## config.mk

```make
export PLATFORM = ihp-sg13g2
export DESIGN_NAME = tm_key_conditioner
export DESIGN_NICKNAME = d
export VERILOG_FILES = /design/src/rtl/tm_key_pkg.sv /design/src/rtl/tm_key_cell.sv /design/src/rtl/tm_key_conditioner.sv
export SDC_FILE = /design/constraint.sdc
export NUM_CORES = 1
export LEC_CHECK = 0
export BUFFER_PORTS_ARGS = -buffer_cell sg13g2_buf_2
export CORE_ASPECT_RATIO = 1.75
export CORE_UTILIZATION = 40
export DETAILED_ROUTE_END_ITERATION = 12
export SYNTH_ARGS = -nofsm -noshare
export SYNTH_HDL_FRONTEND = slang
export SYNTH_SLANG_ARGS = --single-unit
```

## constraint.sdc

```tcl
create_clock -name clk -period 1.4 [get_ports clk]
set_clock_uncertainty 0.2 [all_clocks]
set_input_delay 0.14 -clock clk [delete_from_list [all_inputs] [get_ports clk]]
set_output_delay 0.14 -clock clk [all_outputs]
set_load 0.02 [all_outputs]
```

## src/rtl/tm_key_pkg.sv

```systemverilog
// Shared defaults and helpers for the key conditioner.
// Counter widths and the per-key output bundle live here.
package tm_key_pkg;

   localparam int CLK_MHZ_DEF          = 27;
   localparam int W_KEY_DEF            = 8;
   localparam int DEBOUNCE_MS_DEF      = 10;
   localparam int REPEAT_DELAY_MS_DEF  = 500;
   localparam int REPEAT_PERIOD_MS_DEF = 100;

   typedef struct packed {
      logic state;
      logic pressed;
      logic released;
      logic rpt;
   } key_out_t;

   function automatic int cnt_w(input int n);
      int w;
      w = $clog2(n);
      return (w > 1) ? w : 1;
   endfunction

endpackage

```

## src/rtl/tm_key_cell.sv

```systemverilog
// One key: input sample, debounce counter, stable level,
// edge pulses and auto-repeat hold counter.
module tm_key_cell
   import tm_key_pkg::*;
#(
   parameter int debounce_ms      = DEBOUNCE_MS_DEF,
   parameter int repeat_delay_ms  = REPEAT_DELAY_MS_DEF,
   parameter int repeat_period_ms = REPEAT_PERIOD_MS_DEF
) (
   input  logic     clk,
   input  logic     rst_n,
   input  logic     tick,
   input  logic     raw,
   output key_out_t o_key
);

   localparam int DW = cnt_w(debounce_ms + 1);
   localparam logic [DW-1:0] DB_LAST = DW'(debounce_ms - 1);
   localparam logic [DW-1:0] D_ONE   = DW'(1);

   logic          r_samp;
   logic          r_state;
   logic          r_pressed;
   logic          r_released;
   logic [DW-1:0] r_dcnt;

   logic w_diff;
   logic w_flip;
   logic w_rise;
   logic w_fall;
   logic w_rpt;

   assign w_diff = (r_samp != r_state);
   assign w_flip = w_diff && tick && (r_dcnt == DB_LAST);
   assign w_rise = w_flip & r_samp;
   assign w_fall = w_flip & ~r_samp;

   always_ff @(posedge clk) begin
      if (!rst_n) begin
         r_samp     <= 1'b0;
         r_state    <= 1'b0;
         r_dcnt     <= '0;
         r_pressed  <= 1'b0;
         r_released <= 1'b0;
      end else begin
         r_samp     <= raw;
         r_pressed  <= w_rise;
         r_released <= w_fall;
         if (!w_diff) begin
            r_dcnt <= '0;
         end else if (tick) begin
            if (r_dcnt == DB_LAST) begin
               r_state <= r_samp;
               r_dcnt  <= '0;
            end else begin
               r_dcnt <= r_dcnt + D_ONE;
            end
         end
      end
   end

   generate
      if (repeat_delay_ms > 0) begin : g_rpt
         localparam int HW = cnt_w(repeat_delay_ms + 1);
         localparam logic [HW-1:0] HC_LAST = HW'(repeat_delay_ms - 1);
         localparam logic [HW-1:0] HC_RLD  =
            HW'(repeat_delay_ms - repeat_period_ms);
         localparam logic [HW-1:0] H_ONE   = HW'(1);

         logic [HW-1:0] r_hcnt;
         logic          r_rpt;

         // A repeat that would land on the release edge is dropped.
         always_ff @(posedge clk) begin
            if (!rst_n) begin
               r_hcnt <= '0;
               r_rpt  <= 1'b0;
            end else if (!r_state || w_rise) begin
               r_hcnt <= '0;
               r_rpt  <= 1'b0;
            end else if (tick) begin
               if (r_hcnt == HC_LAST) begin
                  r_hcnt <= HC_RLD;
                  r_rpt  <= ~w_fall;
               end else begin
                  r_hcnt <= r_hcnt + H_ONE;
                  r_rpt  <= 1'b0;
               end
            end else begin
               r_rpt <= 1'b0;
            end
         end

         assign w_rpt = r_rpt;
      end else begin : g_norpt
         assign w_rpt = 1'b0;
      end
   endgenerate

   assign o_key.state    = r_state;
   assign o_key.pressed  = r_pressed;
   assign o_key.released = r_released;
   assign o_key.rpt      = w_rpt;

endmodule

```

## src/rtl/tm_key_conditioner.sv

```systemverilog
// Key conditioner top: shared 1 ms prescaler feeding one
// debounce/repeat cell per key.
module tm_key_conditioner
   import tm_key_pkg::*;
#(
   parameter int clk_mhz          = CLK_MHZ_DEF,
   parameter int ms_div           = clk_mhz * 1000,
   parameter int w_key            = W_KEY_DEF,
   parameter int debounce_ms      = DEBOUNCE_MS_DEF,
   parameter int repeat_delay_ms  = REPEAT_DELAY_MS_DEF,
   parameter int repeat_period_ms = REPEAT_PERIOD_MS_DEF
) (
   input  logic             clk,
   input  logic             rst_n,
   input  logic [w_key-1:0] key_raw,
   output logic [w_key-1:0] key_state,
   output logic [w_key-1:0] key_pressed,
   output logic [w_key-1:0] key_released,
   output logic [w_key-1:0] key_repeat,
   output logic             key_any
);

   localparam int PW = cnt_w(ms_div);
   localparam logic [PW-1:0] P_LAST = PW'(ms_div - 1);
   localparam logic [PW-1:0] P_ONE  = PW'(1);

   logic [PW-1:0] r_pcnt;
   logic          w_tick;
   key_out_t      w_cell [w_key];

   assign w_tick = (r_pcnt == P_LAST);

   always_ff @(posedge clk) begin
      if (!rst_n) begin
         r_pcnt <= '0;
      end else if (w_tick) begin
         r_pcnt <= '0;
      end else begin
         r_pcnt <= r_pcnt + P_ONE;
      end
   end

   generate
      for (genvar g = 0; g < w_key; g++) begin : g_key
         tm_key_cell #(
            .debounce_ms      (debounce_ms),
            .repeat_delay_ms  (repeat_delay_ms),
            .repeat_period_ms (repeat_period_ms)
         ) u_cell (
            .clk   (clk),
            .rst_n (rst_n),
            .tick  (w_tick),
            .raw   (key_raw[g]),
            .o_key (w_cell[g])
         );

         assign key_state[g]    = w_cell[g].state;
         assign key_pressed[g]  = w_cell[g].pressed;
         assign key_released[g] = w_cell[g].released;
         assign key_repeat[g]   = w_cell[g].rpt;
      end
   endgenerate

   assign key_any = |key_state;

endmodule

```

==> results of run 1 <==
==> timing repair <==
action / CTS / global route
setup buffers: 18 / 22
cloned: 0 / 0
setup endpoints to repair: 114 / 133
hold endpoints to repair: 37 / 0
hold buffers: 10 / 0
resized for setup: 56 / 110
pin swaps: 55 / 86
==> cell type report <==
class / instances / area, um2
clock buffers: 49 / 1504
clock inverters: 1 / 5.443
fillers: 2050 / 17300
inverters: 45 / 244.9
multi-input cells: 614 / 6706
flip-flops and latches: 159 / 7802
tie cells: 159 / 1154
repair buffers: 214 / 3161
==> worst reg2reg max path, stage by stage (launching register included) <==
cell,delay (ps)
dfrbpq_1,190
nor2b_2,110
and4_2,240
nand3_1,100
buf_4,110
buf_16,90
buf_16,80
or4_1,190
a21oi_2,60
==> worst min-delay path by stage <==
stage          slack, ps                              startpoint                                endpoint  cells after the start
6_report             100                              key_raw[3]       g_key[3].u_cell.r_samp$_SDFF_PN0_                      3
5_1_grt               70                              key_raw[3]       g_key[3].u_cell.r_samp$_SDFF_PN0_                      3
4_1_cts               80                              key_raw[5]       g_key[5].u_cell.r_samp$_SDFF_PN0_                      3
3_5_place_dp         100                              key_raw[7]       g_key[7].u_cell.r_samp$_SDFF_PN0_                      2
3_3_place_gp          90  g_key[4].u_cell.r_dcnt[3]$_SDFFE_PN0P_  g_key[4].u_cell.r_dcnt[3]$_SDFFE_PN0P_                      2
2_1_floorplan         30                              key_raw[0]       g_key[0].u_cell.r_samp$_SDFF_PN0_                      1
==> sequential cells by signal, summed over array words and instances (netlist names) <==
| register | cells |
|---|---|
| g_key.u_cell.r_state | 8 |
| g_key.u_cell.r_dcnt | 32 |
| r_pcnt | 15 |
| g_key.u_cell.r_released | 8 |
| g_key.u_cell.g_rpt.r_rpt | 8 |
| g_key.u_cell.g_rpt.r_hcnt | 72 |
| g_key.u_cell.r_pressed | 8 |
| g_key.u_cell.r_samp | 8 |
==> routing by layer <==
layer   GRT usage  vias up  part of all wire
Metal5          0        -                 0
Metal4          0        0             0.035
Metal3    0.09101      134              0.37
Metal2     0.1974     3039              0.59
Metal1          -     3745                 -
==> per-stage QoR <==
step	total power, uW	setup TNS (ps)
finish	11250	-2531
global route	11560	-8890
CTS	11310	-2089
detailed placement	6355	-6643
global placement	6355	-2976
floorplan	6321	0
==> cell usage after synthesis, drive strengths merged <==
| cell | number |
|---|---|
| a21oi | 69 |
| nand2b | 17 |
| nor4 | 33 |
| nand2 | 56 |
| nor2 | 94 |
| or4 | 11 |
| or3 | 19 |
| xor2 | 36 |
| nand4 | 47 |
| and4 | 9 |
| a21o | 4 |
| nor3 | 19 |
| o21ai | 60 |
| nand3b | 14 |
| mux2 | 11 |
| dfrbpq | 159 |
| xnor2 | 24 |
| a221oi | 1 |
| inv | 45 |
| tiehi | 1 |
| and3 | 5 |
| or2 | 2 |
| buf | 96 |
| and2 | 36 |
| nand3 | 36 |
| nor2b | 11 |
==> cell families (layout without fill, tap and decap cells) <==
kind of cell	Yosys count	in the layout	share of synthesized area
AOI/OAI and AO/OA	134	134	0.08091
xor gates and xnor gates	60	60	0.05678
buffers and inverters	141	309	0.07771
DFF	159	159	0.5078
muxes	11	11	0.01301
other	1	159	0.0004731
and+or+nand+nor	409	409	0.2633
==> power by group through the flow <==
stage          sequential, uW  combinational [uW]  clock, uW
2_1_floorplan            6230                86.8          0
3_3_place_gp             6240                 115          0
3_5_place_dp             6240                 116          0
4_1_cts                  6190                 134       4990
5_1_grt                  6190                 163       5210
6_report                 6190                 144       4910
==> placed cells by master (no fill, tap or decap), drive strengths merged, types with 36 or more instances in the layout <==
| cell | n |
|---|---|
| dfrbpq | 159 |
| tiehi | 159 |
| nand4 | 47 |
| and2 | 36 |
| nand2 | 56 |
| nor2 | 94 |
| a21oi | 69 |
| inv | 46 |
| xor2 | 36 |
| o21ai | 60 |
| buf | 253 |
| nand3 | 36 |
==> out/metrics.yaml, run 1 <==
timing:
  rsz0062_at_grt: "yes"
  setup_violations: 94
  fin_crit_sh: 1.065
  worst_hold_slack_ps: 103.3
  min_period_ps: 1491
  worstMarginPinSlew_ps: 240.2
  fmax_mhz: 670.7
  maxSlewViolCount: 0
  fin_ws_ps: -90.90
  hold_viol: 0
  fanout_violations: 1
  slew_headroom: 0.9042
outcome:
  outcome: "finished, violations left"
  violations: "fanout limit, setup timing"
detailed_routing:
  drt_wl_total_um: 27940
  wl_metal3_um: 10360
  routed_via_density: 5.575
  ant_nets: 0
  wl_metal2_um: 16590
  first_pass_iters: 4
  drc_errors: 0
  vias: 6918
  routedWlPerCell_um: 22.51
  dr.first_iter.drc_count: 419
  wl_metal4_um: 985
yosys:
  netlist_area_um2: 15340
  ys_types: 36
  syn_avg_cell_area_um2: 16.76
  syn_inst: 915
  synth_top_area_share: 0.5078
  yosys.area.top_type: "dfrbpq_1"
  yosys-top-cells-area: "dfrbpq_1 51%, nor2_1 4.4%, a21oi_1 4.0%"
  ys_ff_latch: 159
  ys_warn_count: 1
  yosysSeqAreaShare: 0.5078
critical_path:
  r2r_slack_ps: -90
  worstPathArrival_ps: 1530
  cp.required_ps: 1440
  r2r-end: "g_key[0].u_cell.g_rpt.r_hcnt[2]$_SDFFE_PP0P_"
  cp_num_cells: 8
  timing_worst_setup_path_type: "flip-flop to flip-flop"
  cpMostUsedCell: "buf_16"
  slowest_stage: "and4_2"
  worstRegToRegCells: 8
  endpoint: "g_key[0].u_cell.g_rpt.r_hcnt[2]$_SDFFE_PP0P_"
  cp.buffers_inverters: 3
  critPathLaunch: "r_pcnt[11]$_SDFF_PP0_"
  cp_top_family: "simple AND/OR/NAND/NOR gates"
  slowest_delay_ps: 240
  rr_startpoint: "r_pcnt[11]$_SDFF_PP0_"
  start_kind: "flip-flop"
  cp-end-kind: "flip-flop"
  cp_cell_sequence: "nor2b_2 > and4_2 > nand3_1 > buf_4 > buf_16 > buf_16 > or4_1 > a21oi_2"
  critical_path_peak_fanout: 7
floorplan:
  die_x_um: 183.0
  rows: 68
  die_h_um: 294.1
  io_pins: 43
  initial_utilization: 0.4050
  coreArea_um2: 37880
  dieArea_um2: 53820
  tapCellCount: 0
cts:
  clk_pin_slew_worst_paths_ps: 30
  cts_tree: "done"
  cts-root-buf: "buf_8"
  cts_buffer_depth: 3
  clock-sinks: 159
  clkLatencyLatePin_ps: 370
  htreeDepth: 5
  cts_buffers: 49
placed_design:
  gp_congestion: 0.4641
  pre_cts_ws_ps: -159.5
  place_area_um2: 17150
  hpwl_um: 19780
  dpl.cell_count: 1145
  io_buffers: 42
global_routing:
  grt-ovfl-total: 0
  antenna_found_initial: 0
  first_global_vias: 6785
  grt_max_degree: 17
  grt_pass1_wl_um: 43320
  track_usage: 0.06905
power:
  irDropWorstVdd_mv: 7.997
  seqPwrFrac: 0.550
  p_int_uw: 9612
  netSwitchingPower_uw: 1632
  leakage_uw: 1.222
  clkPwrFrac: 0.437
  swShare: 0.1451
  power.share.combinational: 0.013
  power_density_nw_per_um2: 546.5
run:
  max-cap-violations: 0
final_layout:
  post-route-util: 0.5433
  synthToLayoutAreaGrowth_pct: 34.15
  diodes: 0
  drive_gt1_frac: 0.2079
  final_cell_area_um2: 20580
  nets: 1252
  layout.cells.non_filler: 1241
min_path:
  hold_class: "primary input to flip-flop"
Power figures use the tool's default switching activity.
==> inputs of run 2 (changes only) <==
--- a/config.mk
+++ b/config.mk
@@ -9,6 +9,8 @@
 export CORE_ASPECT_RATIO = 1.75
 export CORE_UTILIZATION = 40
 export DETAILED_ROUTE_END_ITERATION = 12
+export HOLD_SLACK_MARGIN = 0.03
+export PLACE_DENSITY = 0.68
 export SYNTH_ARGS = -nofsm -noshare
 export SYNTH_HDL_FRONTEND = slang
 export SYNTH_SLANG_ARGS = --single-unit
==> run 2 against run 1 <==
The run still ends with fanout limit, setup timing unresolved; sequential cell count did not move; non-clock buffer count rose by 18; register-to-register slack got worse by 50 ps; first-iteration DRC count fell by 1.9%; combinational power rose by 6%; maximum frequency fell by 3.1%; design area fell by 0.32%; sequential power barely moved; die area did not move; clock power barely moved; critical path type unchanged.
==> out/metrics.yaml, run 2 (synthesis results as in run 1) <==
power:
  swShare: 0.1445
  power.share.combinational: 0.014
  netSwitchingPower_uw: 1625
  totalPowerFinal_uw: 11250
  irDropWorstVdd_mv: 6.694
  seqPwrFrac: 0.551
  power_density_nw_per_um2: 548.3
  p_int_uw: 9620
  leakage_uw: 1.231
  clkPwrFrac: 0.436
critical_path:
  worstRegToRegCells: 11
  cpMostUsedCell: "buf_1"
  worstPathArrival_ps: 1580
  r2r_slack_ps: -140
  critical_path_peak_fanout: 7
  slowest_delay_ps: 180
  cp.required_ps: 1440
  cp_cell_sequence: "nor2b_2 > nand4_1 > buf_1 > nor3_2 > buf_1 > buf_2 > buf_8 > buf_16 > buf_1 > xnor2_1 > nor2_1"
  cp-end-kind: "flip-flop"
  slowest_stage: "dfrbpq_1"
  r2r-end: "g_key[0].u_cell.r_dcnt[0]$_SDFFE_PN0P_"
  rr_startpoint: "r_pcnt[11]$_SDFF_PP0_"
  timing_worst_setup_path_type: "flip-flop to flip-flop"
  start_kind: "flip-flop"
placed_design:
  gp_congestion: 0.4712
  hpwl_um: 20670
  pre_cts_ws_ps: -121.1
  dpl.cell_count: 1147
  io_buffers: 42
global_routing:
  grt_pass1_wl_um: 44230
  first_global_vias: 6815
  track_usage: 0.07113
  grt_max_degree: 17
  antenna_found_initial: 0
  grt-ovfl-total: 0
final_layout:
  layout_commonest_cell: "tiehi"
  layout.cells.non_filler: 1259
  largest_reg_flops: 72
  post-route-util: 0.5415
  synthToLayoutAreaGrowth_pct: 33.72
  drive_gt1_frac: 0.2137
  diodes: 0
  layout_common_cells: "159 x tiehi, 154 x dfrbpq_1, 91 x buf_1"
  largest-register: "g_key.u_cell.g_rpt.r_hcnt"
  nets: 1270
  reg.largest.list: "g_key.u_cell.g_rpt.r_hcnt x72, g_key.u_cell.r_dcnt x32, r_pcnt x15"
  n_fill_cell: 2017
timing:
  fmax_mhz: 649.8
  fanout_violations: 1
  maxSlewViolCount: 0
  min_period_ps: 1539
  rsz0062_at_grt: "yes"
  slew_headroom: 0.8895
  worstMarginPinSlew_ps: 277.0
  tns_ps: -6347
  setup_violations: 116
  fin_ws_ps: -139.0
  hold_viol: 0
  fin_crit_sh: 1.099
cts:
  cts-root-buf: "buf_8"
  cts_tree: "done"
  cts_buffer_depth: 3
  clock-sinks: 159
  clk_pin_slew_worst_paths_ps: 30
  cts_buffers: 49
  htreeDepth: 5
  clkLatencyLatePin_ps: 370
detailed_routing:
  first_pass_iters: 5
  ant_nets: 0
  drt_wl_total_um: 29110
  routed_via_density: 5.706
  vias: 7184
  routedWlPerCell_um: 23.12
  dr.first_iter.drc_count: 411
  drc_errors: 0
min_path:
  min_path_cells: 3
  min_to: "g_key[0].u_cell.r_samp$_SDFF_PN0_"
  min_from: "key_raw[0]"
  hold_class: "primary input to flip-flop"
floorplan:
  coreArea_um2: 37880
  rows: 68
  die_x_um: 183.0
  initial_utilization: 0.4050
  dieArea_um2: 53820
  tapCellCount: 0
  io_pins: 43
  die_h_um: 294.1
run:
  max-cap-violations: 0
outcome:
  violations: "fanout limit, setup timing"
  outcome: "finished, violations left"
run 2: cell count changes in the layout (fill, tap and decap cells not counted), moves of 3 or more:
cell	delta
buf_8	+17
a21oi_2	-3
buf_2	+9
buf_16	-14
nor4_2	+3
dlygate4sd3_1	+3
nor4_1	-3
a21oi_1	+3
run 2: per-stage QoR:
stage          instance area, um2  hold slack (ps)
3_3_place_gp                17210            88.89
6_report                    20510            98.55
2_1_floorplan               16490            31.28
5_1_grt                     20510            75.40
4_1_cts                     19430            77.30
3_5_place_dp                17210            95.40
run 2: worst max path at each step:
stage	start	endpoint	slack, ps	depth (start not counted)
final	r_pcnt[11]$_SDFF_PP0_	g_key[0].u_cell.r_dcnt[0]$_SDFFE_PN0P_	-140	11
after global routing	r_pcnt[11]$_SDFF_PP0_	g_key[0].u_cell.r_dcnt[0]$_SDFFE_PN0P_	-210	11
after CTS	r_pcnt[6]$_SDFF_PP0_	g_key[0].u_cell.g_rpt.r_hcnt[5]$_SDFFE_PP0P_	-90	8
after detailed placement	r_pcnt[0]$_SDFF_PP0_	g_key[2].u_cell.r_dcnt[1]$_SDFFE_PN0P_	-120	5
after global placement	r_pcnt[0]$_SDFF_PP0_	g_key[0].u_cell.g_rpt.r_hcnt[5]$_SDFFE_PP0P_	-70	6
after floorplan	r_pcnt[11]$_SDFF_PP0_	g_key[7].u_cell.g_rpt.r_hcnt[7]$_SDFFE_PP0P_	9	8
run 2: critical path, delay by kind of cell, from the launching register on:
family | cells | cell delay [ps]
XOR/XNOR | 1 | 70
buffers and inverters | 6 | 520
flip-flops | 1 | 180
AND/OR/NAND/NOR | 4 | 420
run 2: layer usage:
metal   up-vias  part of all wire  wire (um)  global-route usage
Metal1     3783                 -          -                   -
Metal3      220              0.35      10160             0.08851
Metal5        -                 0          0                   0
Metal2     3181              0.60      17570              0.2085
Metal4        0             0.047       1378            0.001669
run 2: power by group through the flow:
stage          clock [uW]  combinational [uW]  sequential [uW]
5_1_grt              5160                 172             6190
3_5_place_dp            0                 117             6240
4_1_cts              4950                 141             6190
2_1_floorplan           0                86.8             6230
6_report             4900                 152             6190
3_3_place_gp            0                 116             6240
run 2: area by class of cell:
type / instances / area, um2 / share of cell area
clock inverter: 1 / 5.443 / 0.0002654
inverter: 45 / 244.9 / 0.01194
clock buffer: 49 / 1504 / 0.07333
sequential: 159 / 7798 / 0.3802
multi-input combinational: 614 / 6719 / 0.3276
timing repair buffer: 232 / 3086 / 0.1505
tie: 159 / 1154 / 0.05626
run 2: what timing repair did:
| item | 4_1_cts | 5_1_grt |
|---|---|---|
| resized for setup | 53 | 109 |
| setup endpoints to repair | 109 | 142 |
| setup buffers | 18 | 32 |
| endpoints found under the hold margin | 36 | 0 |
| hold buffers | 13 | 0 |
| pin swaps | 55 | 107 |
| gates cloned | 0 | 0 |
==> inputs of run 3 (changes only) <==
--- a/config.mk
+++ b/config.mk
@@ -11,6 +11,7 @@
 export DETAILED_ROUTE_END_ITERATION = 12
 export HOLD_SLACK_MARGIN = 0.03
 export PLACE_DENSITY = 0.68
+export SKIP_CTS_REPAIR_TIMING = 1
 export SYNTH_ARGS = -nofsm -noshare
 export SYNTH_HDL_FRONTEND = slang
 export SYNTH_SLANG_ARGS = --single-unit
==> run 3 against run 2 <==
The run still ends with fanout limit, setup timing unresolved; combinational power up 7%; maximum frequency up 1.8%; total power up 0.11%; critical endpoint is now g_key[0].u_cell.g_rpt.r_hcnt[5]$_SDFFE_PP0P_; register-to-register slack better by 30 ps; sequential power about the same.
==> out/metrics.yaml, run 3 (synthesis results as in run 1) <==
critical_path:
  r2r_slack_ps: -110
  rr_startpoint: "r_pcnt[11]$_SDFF_PP0_"
  cp_cell_sequence: "nor2b_2 > and4_2 > nand3_1 > buf_4 > buf_8 > buf_4 > o21ai_1 > a21oi_1"
  critical_path_peak_fanout: 8
  cpMostUsedCell: "buf_4"
  start_kind: "flip-flop"
  worstPathArrival_ps: 1550
  worstRegToRegCells: 8
  cp-end-kind: "flip-flop"
  slowest_delay_ps: 220
  timing_worst_setup_path_type: "flip-flop to flip-flop"
  slowest_stage: "and4_2"
  cp.required_ps: 1430
  r2r-end: "g_key[0].u_cell.g_rpt.r_hcnt[5]$_SDFFE_PP0P_"
placed_design:
  hpwl_um: 20670
  gp_congestion: 0.4712
  place_area_um2: 17210
  pre_cts_ws_ps: -121.1
  io_buffers: 42
global_routing:
  grt_max_degree: 17
  antenna_found_initial: 0
  grt_pass1_wl_um: 43210
  track_usage: 0.06965
  grt-ovfl-total: 0
  first_global_vias: 6683
timing:
  hold_viol: 0
  min_period_ps: 1511
  slew_headroom: 0.8865
  fanout_violations: 1
  fmax_mhz: 661.8
  worstMarginPinSlew_ps: 284.6
  fin_crit_sh: 1.079
  fin_ws_ps: -111.1
  tns_ps: -3834
  maxSlewViolCount: 0
  setup_violations: 97
  rsz0062_at_grt: "yes"
final_layout:
  largest_reg_flops: 72
  nets: 1264
  diodes: 0
  post-route-util: 0.5339
  reg.largest.list: "g_key.u_cell.g_rpt.r_hcnt x72, g_key.u_cell.r_dcnt x32, r_pcnt x15"
  largest-register: "g_key.u_cell.g_rpt.r_hcnt"
  drive_gt1_frac: 0.1915
  synthToLayoutAreaGrowth_pct: 31.83
  layout_commonest_cell: "tiehi"
  final_cell_area_um2: 20220
  layout_common_cells: "159 x tiehi, 155 x dfrbpq_1, 90 x buf_1"
floorplan:
  tapCellCount: 0
  io_pins: 43
  coreArea_um2: 37880
  rows: 68
  die_x_um: 183.0
  die_h_um: 294.1
  initial_utilization: 0.4050
  dieArea_um2: 53820
min_path:
  hold_class: "primary input to flip-flop"
  min_path_cells: 4
  min_from: "rst_n"
  min_to: "g_key[0].u_cell.g_rpt.r_rpt$_SDFF_PP0_"
detailed_routing:
  drt_wl_total_um: 29210
  vias: 7172
  drc_errors: 0
  ant_nets: 0
  routed_via_density: 5.724
  routedWlPerCell_um: 23.31
  first_pass_iters: 5
  dr.first_iter.drc_count: 442
run:
  max-cap-violations: 0
cts:
  clock-sinks: 159
  htreeDepth: 5
  cts_tree: "done"
  clkLatencyLatePin_ps: 370
  clk_pin_slew_worst_paths_ps: 30
  cts_buffer_depth: 3
  cts_buffers: 49
  cts-root-buf: "buf_8"
outcome:
  violations: "fanout limit, setup timing"
  outcome: "finished, violations left"
power:
  irDropWorstVdd_mv: 13.52
  leakage_uw: 1.241
  power_density_nw_per_um2: 556.7
-- run 3: changes by cell type in the layout (fill, tap and decap cells not counted), moves of 5 or more --
cell           before  now
buf_8              76   59
buf_4              12   18
nor3_1              6   12
nor3_2             13    7
nor2_1             82   87
dlygate4sd3_1      13   20
nor2_2             12    7
-- run 3: layout make-up --
| type | count | area, um2 |
|---|---|---|
| fill | 2043 | 17660 |
| sequential | 159 | 7796 |
| multi-input combinational | 614 | 6610 |
| timing repair buffer | 226 | 2907 |
| clock buffer | 49 | 1504 |
| tie | 159 | 1154 |
| inverter | 45 | 244.9 |
| clock inverter | 1 | 5.443 |
-- run 3: routing by layer --
layer	vias up	GRT usage	wire length [um]
Metal1	3770	-	-
Metal2	3190	0.2027	17350
Metal3	212	0.08844	10410
Metal4	0	0.0007511	1447
Metal5	-	0	0
-- run 3: worst max-delay path by stage --
stage                                     start                                            to  slack (ps)  depth (start not counted)
after detailed placement   r_pcnt[0]$_SDFF_PP0_        g_key[2].u_cell.r_dcnt[1]$_SDFFE_PN0P_        -120                          5
after global placement     r_pcnt[0]$_SDFF_PP0_  g_key[0].u_cell.g_rpt.r_hcnt[5]$_SDFFE_PP0P_         -70                          6
after floorplan           r_pcnt[11]$_SDFF_PP0_  g_key[7].u_cell.g_rpt.r_hcnt[7]$_SDFFE_PP0P_           9                          8
after global routing      r_pcnt[11]$_SDFF_PP0_        g_key[2].u_cell.r_dcnt[1]$_SDFFE_PN0P_        -190                          9
after CTS                  r_pcnt[0]$_SDFF_PP0_        g_key[2].u_cell.r_dcnt[1]$_SDFFE_PN0P_        -140                          5
final                     r_pcnt[11]$_SDFF_PP0_  g_key[0].u_cell.g_rpt.r_hcnt[5]$_SDFFE_PP0P_        -110                          8
-- run 3: power breakdown --
group	total (uW)	switching [uW]	internal, uW
Combinational	163	98.7	64.0
Sequential	6190	15.7	6170
Clock	4900	1520	3390
-- run 3: critical path, delay by kind of cell (launching register included) --
family | cells | cell delay (ps)
buffers and inverters | 3 | 330
flip-flops | 1 | 180
AND/OR/NAND/NOR | 3 | 450
AO/OA/AOI/OAI | 2 | 220
-- run 3: through the flow --
stage,total power (uW),std cells,hold WS (ps)
after floorplan,6321,1073,31.28
after global placement,6355,1147,88.89
after detailed placement,6356,1147,95.40
after CTS,11250,1197,-302.8
after global routing,11540,1253,39.18
final,11260,1253,33.74
